### config.mk
export PLATFORM = ihp-sg13g2
export DESIGN_NAME = reaction_arbiter
export DESIGN_NICKNAME = d
export VERILOG_FILES = /design/src/rtl/reaction_arbiter.sv
export SDC_FILE = /design/constraint.sdc
export NUM_CORES = 1
export LEC_CHECK = 0
export BUFFER_PORTS_ARGS = -buffer_cell sg13g2_buf_2
export CAP_MARGIN = 0
export CORE_MARGIN = 22
export CORE_UTILIZATION = 54
export CTS_BUF_LIST = sg13g2_buf_4 sg13g2_buf_8
export CTS_CLUSTER_SIZE = 8
export DETAILED_ROUTE_END_ITERATION = 8
export GPL_ROUTABILITY_DRIVEN = 0
export PLACE_DENSITY = 0.85
export SETUP_SLACK_MARGIN = 0.1
export SYNTH_ARGS = -nofsm -noshare
export SYNTH_HDL_FRONTEND = slang
export SYNTH_SLANG_ARGS = --single-unit
### constraint.sdc
create_clock -name CLOCK_50 -period 1.4 [get_ports CLOCK_50]
set_input_delay 0.07 -clock CLOCK_50 [delete_from_list [all_inputs] [get_ports CLOCK_50]]
set_output_delay 0.07 -clock CLOCK_50 [all_outputs]
set_load 0.02 [all_outputs]
### src/rtl/reaction_arbiter.sv
// reaction_arbiter: start countdown, then latch the first eligible press.
// False-start disqualification, rotating tie-break, timeout, saturating scores.
module reaction_arbiter #(
  parameter int NUM_PLAYERS   = 4,
  parameter int TICK_CYCLES   = 50_000_000,
  parameter int COUNT_START   = 5,
  parameter int TIMEOUT_TICKS = 10,
  parameter int HOLD_TICKS    = 3,
  parameter int FALSE_START   = 1,
  parameter int SCORE_W       = 4,
  localparam int IDW = $clog2(NUM_PLAYERS)
)(
  input  logic                           CLOCK_50,
  input  logic                           reset_n,
  input  logic                           start,
  input  logic                           clear_scores,
  input  logic [NUM_PLAYERS-1:0]         btn_n,
  output logic [3:0]                     count_digit,
  output logic                           armed,
  output logic                           winner_valid,
  output logic [IDW-1:0]                 winner_id,
  output logic [NUM_PLAYERS-1:0]         winner_onehot,
  output logic [NUM_PLAYERS-1:0]         disq,
  output logic [NUM_PLAYERS*SCORE_W-1:0] scores
);

  localparam int N    = NUM_PLAYERS;
  localparam int TW   = (TICK_CYCLES > 1) ? $clog2(TICK_CYCLES) : 1;
  localparam int PMAX = (TIMEOUT_TICKS > HOLD_TICKS) ? TIMEOUT_TICKS
                                                     : HOLD_TICKS;
  localparam int PW   = $clog2(PMAX + 1);

  typedef enum logic [1:0] {
    S_IDLE,
    S_COUNT,
    S_ARMED,
    S_RESULT
  } state_t;

  state_t             r_state, w_state_n;
  logic [N-1:0]       r_s1, r_s2, r_prev;
  logic [TW-1:0]      r_tcnt;
  logic [PW-1:0]      r_pcnt, w_pcnt_n;
  logic [3:0]         r_digit, w_digit_n;
  logic               r_armed;
  logic               r_win_v, w_win_v_n;
  logic [IDW-1:0]     r_win_id, w_win_id_n;
  logic [N-1:0]       r_win_oh, w_win_oh_n;
  logic [N-1:0]       r_disq, w_disq_n;
  logic [N*SCORE_W-1:0] r_scores, w_scores_n;
  logic [IDW-1:0]     r_ptr, w_ptr_n;

  logic [N-1:0]       w_press, w_elig, w_oh;
  logic               w_tick, w_found;
  logic [IDW-1:0]     w_win, w_idx;
  int                 w_s;

  // Press event is a falling edge of the synchronised button.
  assign w_press = r_prev & ~r_s2;
  assign w_elig  = w_press & ~r_disq;
  assign w_tick  = (r_tcnt == TW'(TICK_CYCLES - 1));

  always_comb begin
    w_found = 1'b0;
    w_win   = '0;
    w_idx   = '0;
    w_s     = 0;
    w_oh    = '0;
    // Scan downward so the candidate nearest the pointer is taken last.
    for (int k = N - 1; k >= 0; k--) begin
      w_s = int'(r_ptr) + k;
      if (w_s >= N) w_s = w_s - N;
      w_idx = IDW'(w_s);
      if (w_elig[w_idx]) begin
        w_found = 1'b1;
        w_win   = w_idx;
      end
    end
    for (int i = 0; i < N; i++)
      w_oh[i] = w_found && (w_win == IDW'(i));
  end

  always_comb begin
    w_state_n  = r_state;
    w_pcnt_n   = r_pcnt;
    w_digit_n  = r_digit;
    w_win_v_n  = r_win_v;
    w_win_id_n = r_win_id;
    w_win_oh_n = r_win_oh;
    w_disq_n   = r_disq;
    w_scores_n = r_scores;
    w_ptr_n    = r_ptr;
    unique case (r_state)
      S_IDLE: begin
        if (clear_scores) w_scores_n = '0;
        if (start) begin
          w_state_n  = S_COUNT;
          w_digit_n  = 4'(COUNT_START);
          w_disq_n   = '0;
          w_win_v_n  = 1'b0;
          w_win_id_n = '0;
          w_win_oh_n = '0;
        end
      end
      S_COUNT: begin
        if (FALSE_START != 0) w_disq_n = r_disq | w_press;
        if (&w_disq_n) begin
          w_state_n = S_RESULT;
          w_digit_n = '0;
        end else if (w_tick) begin
          if (r_digit <= 4'd1) begin
            w_digit_n = '0;
            w_state_n = S_ARMED;
          end else begin
            w_digit_n = r_digit - 4'd1;
          end
        end
      end
      S_ARMED: begin
        if (w_found) begin
          w_state_n  = S_RESULT;
          w_win_v_n  = 1'b1;
          w_win_id_n = w_win;
          w_win_oh_n = w_oh;
          w_ptr_n    = (w_win == IDW'(N - 1)) ? '0 : w_win + 1'b1;
          for (int i = 0; i < N; i++)
            if (w_oh[i] && (r_scores[i*SCORE_W +: SCORE_W] != '1))
              w_scores_n[i*SCORE_W +: SCORE_W] =
                r_scores[i*SCORE_W +: SCORE_W] + SCORE_W'(1);
        end else if (w_tick) begin
          if (r_pcnt == PW'(TIMEOUT_TICKS - 1))
            w_state_n = S_RESULT;
          else
            w_pcnt_n = r_pcnt + 1'b1;
        end
      end
      S_RESULT: begin
        if (w_tick) begin
          if (r_pcnt == PW'(HOLD_TICKS - 1)) begin
            w_state_n  = S_IDLE;
            w_win_v_n  = 1'b0;
            w_win_id_n = '0;
            w_win_oh_n = '0;
          end else begin
            w_pcnt_n = r_pcnt + 1'b1;
          end
        end
      end
    endcase
    if (w_state_n != r_state) w_pcnt_n = '0;
  end

  always_ff @(posedge CLOCK_50 or negedge reset_n) begin
    if (!reset_n) begin
      r_s1     <= '1;
      r_s2     <= '1;
      r_prev   <= '1;
      r_state  <= S_IDLE;
      r_tcnt   <= '0;
      r_pcnt   <= '0;
      r_digit  <= '0;
      r_armed  <= 1'b0;
      r_win_v  <= 1'b0;
      r_win_id <= '0;
      r_win_oh <= '0;
      r_disq   <= '0;
      r_scores <= '0;
      r_ptr    <= '0;
    end else begin
      r_s1     <= btn_n;
      r_s2     <= r_s1;
      r_prev   <= r_s2;
      r_state  <= w_state_n;
      r_tcnt   <= ((w_state_n != r_state) || w_tick) ? '0
                                                     : r_tcnt + 1'b1;
      r_pcnt   <= w_pcnt_n;
      r_digit  <= w_digit_n;
      r_armed  <= (w_state_n == S_ARMED);
      r_win_v  <= w_win_v_n;
      r_win_id <= w_win_id_n;
      r_win_oh <= w_win_oh_n;
      r_disq   <= w_disq_n;
      r_scores <= w_scores_n;
      r_ptr    <= w_ptr_n;
    end
  end

  assign count_digit   = r_digit;
  assign armed         = r_armed;
  assign winner_valid  = r_win_v;
  assign winner_id     = r_win_id;
  assign winner_onehot = r_win_oh;
  assign disq          = r_disq;
  assign scores        = r_scores;

endmodule

=== After elaboration in Yosys (flattened, before gate mapping) ===
Cells that the tools add are included.

* Reductions and logical operators: 25
* Bitwise logic cells: 5
* $lt $le $gt $ge: 9
* $add $sub $neg: 15
* Eq/ne operators: 30
* Muxes and demuxes: 67

{| class="wikitable"
|+ Operators by type and width
! cell !! count
|-
| $mux W4 || 18
|-
| $mux W2 || 22
|-
| $mux W16 || 2
|-
| $pmux W16 S2 || 1
|-
| $add A26 B1 Y26 const B || 1
|-
| $eq A26 B26 Y1 const B || 1
|-
| $mux W26 || 1
|-
| $pmux W4 S2 || 3
|-
| $add A4 B1 Y4 const B || 5
|-
| $reduce_and A4 Y1 || 5
|-
| $ne A2 B2 Y1 const B || 9
|-
| $ne A3 B3 Y1 const B || 6
|-
| $ne A4 B4 Y1 const B || 4
|-
| $lt A2 B3 Y1 const B || 4
|-
| $mux W1 || 12
|-
| $pmux W4 S3 || 1
|-
| $eq A2 B2 Y1 const B || 5
|-
| $ge A3 B3 Y1 const B || 3
|-
| $and A4 B4 Y4 || 2
|-
| $bmux W1 S2 || 4
|-
| $logic_and A1 B1 Y1 || 8
|-
| $not A4 Y4 || 2
|-
| $pmux W2 S4 || 1
|-
| $sub A2 B1 Y2 const B || 4
|-
| 21 further kinds || 27
|}

* Output and inout port bits: 32
* Register bits after elaboration: 78
* Word-level logic and storage cells: 168
* Input port bits: 8

=== Depth between registers and ports, before layout ===
Gate-level depths: netlist of the first run.

* Word-level depth: 15
* Gate-level depth with buffers: 9

=== Worst setup path before layout of the first run ===
Ideal clock, no wire load.

* Path kind: register to register
* From: reg r_tcnt[0]
* To: reg r_tcnt[19]
* Buffers on the path: 1
* Data arrival time: 1.285 ns
* Library setup time: 0.120 ns
* Setup slack: -0.005 ns
* Required time: 1.280 ns
* Period minus slack after synthesis: 1.405 ns
* Stages on the path, launching flop included: 8
* Path through: dfrbpq_1 and4_1 buf_8 nand4_1 nor4_2 nand4_1 xor2_1 nor2_2

* Longest elaborated chain between the ends: 7

{| class="wikitable"
|+ Ends and longest elaborated chain
! what !! RTL line !! text
|-
| from (decl) || 42 || <nowiki>logic [TW-1:0] r_tcnt;</nowiki>
|-
| from (signal assigned) || 174 || <nowiki>r_tcnt <= ((w_state_n != r_state) || w_tick) ? '0</nowiki>
|-
| $eq A26 B26 Y1 || 61 || <nowiki>assign w_tick = (r_tcnt == TW'(TICK_CYCLES - 1));</nowiki>
|-
| $mux W2 (on tied branches) || 130, 110 ||
|-
| $mux W2 (on tied branches) || 120, 107 ||
|-
| $pmux W2 S4 || 93 || <nowiki>unique case (r_state)</nowiki>
|-
| $ne A2 B2 Y1 || 174 ||
|-
| $logic_or A1 B1 Y1 || 174 ||
|-
| $mux W26 * || 174 ||
|}

Mark *: on every way between the ends. The rest lies on a longest branch, timed or not.
A chain may end at the register's enable or synchronous reset.

=== Worst setup path after layout of the first run ===
* From: reg r_tcnt[2]
* To: reg r_state[1]

* Longest elaborated chain between the ends: 4

{| class="wikitable"
|+ Ends and longest elaborated chain
! what !! RTL line !! text
|-
| $eq A26 B26 Y1 * || 61 ||
|-
| $mux W2 (on tied branches) || 130, 110 ||
|-
| $mux W2 (on tied branches) || 120, 107 ||
|-
| $pmux W2 S4 * || 93 ||
|-
| named net w_state_n[1] || 40 || <nowiki>state_t r_state, w_state_n;</nowiki>
|-
| to (signal assigned) || 173 || <nowiki>r_state <= w_state_n;</nowiki>
|-
| to (decl) || 40 ||
|}

Mark *: on every way through the listed nets, which the timed path passes. The rest lies on a longest branch.

==> results of run 1 <==
-- cells by family after synthesis --
| family | count (synthesis) | share of synthesized area [%] |
|---|---|---|
| AOI/OAI and AO/OA | 89 | 11.80 |
| xor gates and xnor gates | 29 | 5.733 |
| buffers and inverters | 69 | 6.499 |
| DFF | 78 | 52.04 |
| and+or+nand+nor | 200 | 23.92 |
-- metal layers --
| layer | global-route usage, % | part of all wire, % | vias up | wire (µm) |
|---|---|---|---|---|
| Metal1 | - | - | 1883 | - |
| Metal2 | 19.26 | 53 | 1732 | 7307 |
| Metal3 | 10.08 | 40 | 174 | 5473 |
| Metal4 | 0.1059 | 6.9 | 2 | 951 |
| Metal5 | 0 | 0.022 | - | 3 |
-- area by class of cell --
type	count	share of cell area, %
clock buffer	17	4.431
clock inverter	15	0.9231
inverter	44	2.728
multi-input combinational	318	35.79
sequential	78	43.34
timing repair buffer	127	12.78
-- worst max-delay path, stage by stage (launching register included) --
cell and delay, ps:
dfrbpq_2 190, and4_2 200, nand3_1 120, buf_4 120, or4_1 270, buf_2 110, o21ai_1 90, a21oi_1 100
nor2_1 70
-- power groups by stage --
| stage | Clock [mW] | Sequential [mW] | Combinational (mW) |
|---|---|---|---|
| after floorplan | 0 | 4.15 | 1.01 |
| after detailed placement | 0 | 4.02 | 1.88 |
| after global routing | 1.62 | 4.05 | 2.27 |
| after CTS | 1.52 | 3.98 | 1.92 |
| final | 1.49 | 4.00 | 2.07 |
| after global placement | 0 | 3.99 | 1.82 |
-- worst min-delay path by stage --
| stage | end |
|---|---|
| after detailed placement | r_s1[1] |
| after global placement | r_s1[1] |
| after global routing | scores[11] |
| after CTS | scores[15] |
| final | disq[0] |
| after floorplan | r_s1[0] |
-- state kept, by name (all words and copies together) (netlist names), 4 cells and up --
signal / cells
count_digit: 4
scores: 16
r_pcnt: 4
winner_onehot: 4
disq: 4
r_s1: 4
r_tcnt: 26
r_s2: 4
r_prev: 4
-- timing repair --
| item | CTS | global route |
|---|---|---|
| hold buffers | 5 | 0 |
| endpoints found under the setup margin | 41 | 59 |
| setup buffers | 12 | 17 |
| hold endpoints to repair | 6 | 0 |
| gates resized for setup | 8 | 39 |
| pin swaps | 9 | 25 |
-- cells in the final DEF (no fill, tap or decap), drive strengths merged --
cell type,netlist,routed
or2,2,2
and2,9,9
a22oi,17,17
dfrbpq,78,78
or4,2,2
dlygate4sd3,0,5
xor2,19,19
nand3,25,25
nor2,59,59
nand3b,4,4
nand2,36,36
o21ai,29,29
a21oi,35,35
xnor2,10,10
a21o,8,8
buf,25,139
nor4,6,6
nand2b,8,8
or3,1,1
and4,2,2
nor2b,10,10
nor3,17,17
inv,44,59
nand4,19,19
-- per-stage QoR --
| stage | setup TNS (ps) | util [%] | total power, mW | cell area [µm²] |
|---|---|---|---|---|
| floorplan | 0 | - | 5.159 | 7365 |
| global placement | 0 | 59.85 | 5.817 | 7884 |
| detailed placement | 0 | 59.85 | 5.898 | 7884 |
| CTS | 0 | 65.03 | 7.426 | 8566 |
| global route | -546.1 | 67.15 | 7.938 | 8845 |
| finish | 0 | 67.15 | 7.560 | 8845 |
==> metrics.txt, run 1 <==
Synth Instances 465; DR pass1 iterations 5; Worst Reg2Reg Path Length in Cells 8; CP Launch Point r_tcnt[2]; diode count 0; CTS tree built; via count 3791; drt total wl 13740 µm; hold_ws 74.04 ps; DRC errors left 0; FF-to-FF Start r_tcnt[2]; count leader, synth dfrbpq_1; nets 594; clock-pin slew on the worst setup and hold paths 40 ps; H-tree depth 4; Clock power frac 19.8%; Startpoint Class flip-flop; synthesized area 7343 µm²; reg2reg end r_state[1]; TAP cells 0; Flop pwr share 52.9%; R2R Setup Slk 3 ps; Gate power share 27.4%; Place WS 36.08 ps; Peak VDD IR 10.21 mV; Sw Ratio 29.03%; vias in the first global route 3534; final hold violation count 0; Ys Warns 1; final setup fails 0; row count 30; Post-Syn Area per Cell 15.79 µm²; Global Route Usage Sum 7.078%; Psw 2.195 mW; Die Wd 160.6 µm; P&R area growth vs syn 20.46%; largest net degree at the start of global routing 17; Final WS setup 3.350 ps; flops & latches, synth 78; 1st-iter DRT viols 274; Distinct cells, synth 27; clk sink count 78; Register Area 3834 µm²; worst hold stages 4; Vias/cell 6.329; Clock Path Buffers 2; Fill cells 619; min-delay src start; max-cap viol count 0; Internal Power 5.365 mW; Synth area leader dfrbpq_1; Critical Setup Path Class flip-flop to flip-flop; Slew Limit Fails 0; Hold Crit Class input port to flip-flop; post-synth net total 473; fmax 0.7160 GHz; die height 160.6 µm; CTS Buf Count 17; data arrival time of the critical path 1600 ps; PwrDens 854.7 nW/µm²; initial antenna violation count 0; status finished with violations; clk root buf buf_4; Placed Cells 533; routed len/inst 22.93 µm; ys flop type dfrbpq_1; crit path to r_state[1]; Slew @ Worst Pin 393.5 ps; Final HPWL DP 9941 µm; Data required, critical path 1610 ps; first-pass GRT wire length 21370 µm; max-fanout violation count 1; Commonest cells post-synth dfrbpq_1 (78), nor2_1 (57), inv_1 (44); violated checks fanout limit; Core ar. 13170 µm²; Seq/Total Area, Yosys 52.04%; Initial Util 55.74%; GRT overflow 0; Multi-input gate area 3166 µm²; PortBufs 39; Layout Skew 6.681 ps; worst-path fanout max 4; RSZ-0062 raised after global routing yes; Ports 40; Final period util 99.76%; crit end category flip-flop; Clk Latency, worst-skew pair 330 ps; proportion of layout cells with a drive suffix above 1 19.53%; P_leak 325.4 nW; Final Non-Filler Cells 599; Synth area leaders dfrbpq_1 (52%), nor2_1 (5.6%), a21oi_1 (4.3%), xor2_1 (3.8%), o21ai_1 (3.6%); number of routed nets with antenna violations 0; post-route minimum period 1397 ps; Synth top area share 52.04%; die area 25800 µm²; worst rel slew slack 84.31%
No activity file was read; power rests on OpenSTA's default activity.
==> inputs of run 2 (changes only) <==
Settings changed: ABC_CLOCK_PERIOD_IN_PS set to 1400, RECOVER_POWER set to 25.
==> run 2 against run 1 <==
Sequential share of layout area is essentially flat; die area unchanged; largest power group unchanged; cell count is the same; flip-flop and latch count is the same; register-to-register slack barely moved; clock power about the same; wire length about the same; critical path depth did not move; critical endpoint unchanged; the flow still finishes with violations (fanout limit); sequential power is essentially flat.
==> metrics.txt, run 2 (synthesized netlist as in run 1, its figures left out) <==
status finished with violations; violated checks fanout limit; Global Route Usage Sum 7.078%; first-pass GRT wire length 21370 µm; Slew @ Worst Pin 393.8 ps; worst-path fanout max 4; drt total wl 13740 µm; largest net degree at the start of global routing 17; die height 160.6 µm; max reg flops 26; P_leak 325.6 nW; clock-pin slew on the worst setup and hold paths 40 ps; GRT overflow 0; hold endpoint disq[0]; worst rel slew slack 84.29%; Data required, critical path 1610 ps; Worst Reg2Reg Path Length in Cells 8; number of routed nets with antenna violations 0; nets 594; final hold violation count 0; Core ar. 13170 µm²; Power, Total 7.567 mW; CTS Buf Count 17; post-route minimum period 1399 ps; proportion of layout cells with a drive suffix above 1 19.03%; Hold Crit Class input port to flip-flop; Vias/cell 6.339; design area 8840 µm²; DR pass1 iterations 5; R2R Setup Slk 1 ps; clk sink count 78; commonest non-fill, non-tap cells in the layout dfrbpq_1 (71), buf_1 (63), inv_1 (58); min-delay src start; Final period util 99.92%; Startpoint Class flip-flop; worst path cell trace and4_2 > nand3_1 > buf_4 > or4_1 > buf_2 > o21ai_1 > a21oi_1 > nor2_1; area post-placement 7884 µm²; Initial Util 55.74%; data arrival time of the critical path 1600 ps; Slowest cell on crit path or4_1; vias in the first global route 3534; P&R area growth vs syn 20.39%; diode count 0; slowest stage delay, CP 270 ps; PortBufs 39; 1st-iter DRT viols 325; reg2reg end r_state[1]; initial antenna violation count 0; RSZ-0062 raised after global routing yes; H-tree depth 4; worst hold stages 4; clk root buf buf_4; hold_ws 74.50 ps; Peak VDD IR 10.23 mV; Ports 40; max-cap viol count 0; Biggest register r_tcnt; Layout Skew 6.697 ps; post-layout util 67.11%; Clock Path Buffers 2; row count 30; routed len/inst 22.94 µm; TAP cells 0; Crit path buffers/inverters 2; crit end category flip-flop; Final HPWL DP 9941 µm; Die Wd 160.6 µm; die area 25800 µm²; Top delay family on crit path simple AND/OR/NAND/NOR gates; DRC errors left 0; via count 3797; CTS tree built; max-fanout violation count 1; Final Non-Filler Cells 599; fmax 0.7149 GHz; final setup fails 0; PwrDens 856.0 nW/µm²; Critical Setup Path Class flip-flop to flip-flop; commonest non-fill, non-tap cell in the layout dfrbpq_1; Clk Latency, worst-skew pair 330 ps; Placed Cells 533; FF-to-FF Start r_tcnt[2]; Slew Limit Fails 0
## run 2: report_power, final
| group | internal [mW] | total [mW] | switching, mW |
|---|---|---|---|
| sequential | 3.71 | 4.00 | 0.287 |
| clock | 0.892 | 1.50 | 0.604 |
| combinational | 0.760 | 2.07 | 1.31 |
| total | 5.36 | 7.57 | 2.20 |
## run 2: final cells by class
type | count | area [µm²]
fillers | 620 | 4333
flip-flops and latches | 78 | 3834
multi-input cells | 318 | 3166
repair buffers | 127 | 1125
clock buffers | 17 | 391.9
inverters | 44 | 241.3
clock inverters | 15 | 81.65
## run 2: worst min-delay path, stage by stage
cell,delay [ps]
buf_2,70
nand2_1,80
a21oi_1,80
nor2_1,50
## run 2: how the worst max path moves through the flow
stage	endpoint	slack [ps]	depth (start not counted)	start
6_report	r_state[1]	1	8	r_tcnt[2]
5_1_grt	r_tcnt[22]	-70	8	r_tcnt[5]
4_1_cts	count_digit[2]	100	8	r_tcnt[9]
3_5_place_dp	count_digit[2]	40	7	r_tcnt[14]
3_3_place_gp	count_digit[2]	80	7	r_tcnt[21]
2_1_floorplan	r_tcnt[23]	80	7	r_tcnt[3]
## run 2: layer usage
layer	routed length, µm	up-vias	part of all wire [%]	GRT usage, %
Metal5	0	-	0	0
Metal4	933	0	6.8	0.1059
Metal3	5483	181	40	10.08
Metal2	7324	1733	53	19.26
Metal1	-	1883	-	-
## run 2: metrics by stage
step / TNS [ps] / worst slack [ps]
after global routing: -546.1 / -74.01
after floorplan: 0 / 75.46
final: 0 / 1.159
after detailed placement: 0 / 36.08
after CTS: 0 / 99.89
after global placement: 0 / 79.92
## run 2: what timing repair did
| action | in CTS | in global routing |
|---|---|---|
| setup buffers | 12 | 17 |
| pin swaps | 9 | 25 |
| gates resized for setup | 8 | 39 |
| setup endpoints to repair | 41 | 59 |
| hold buffers | 5 | 0 |
| hold endpoints to repair | 6 | 0 |
| cloned | 0 | 0 |
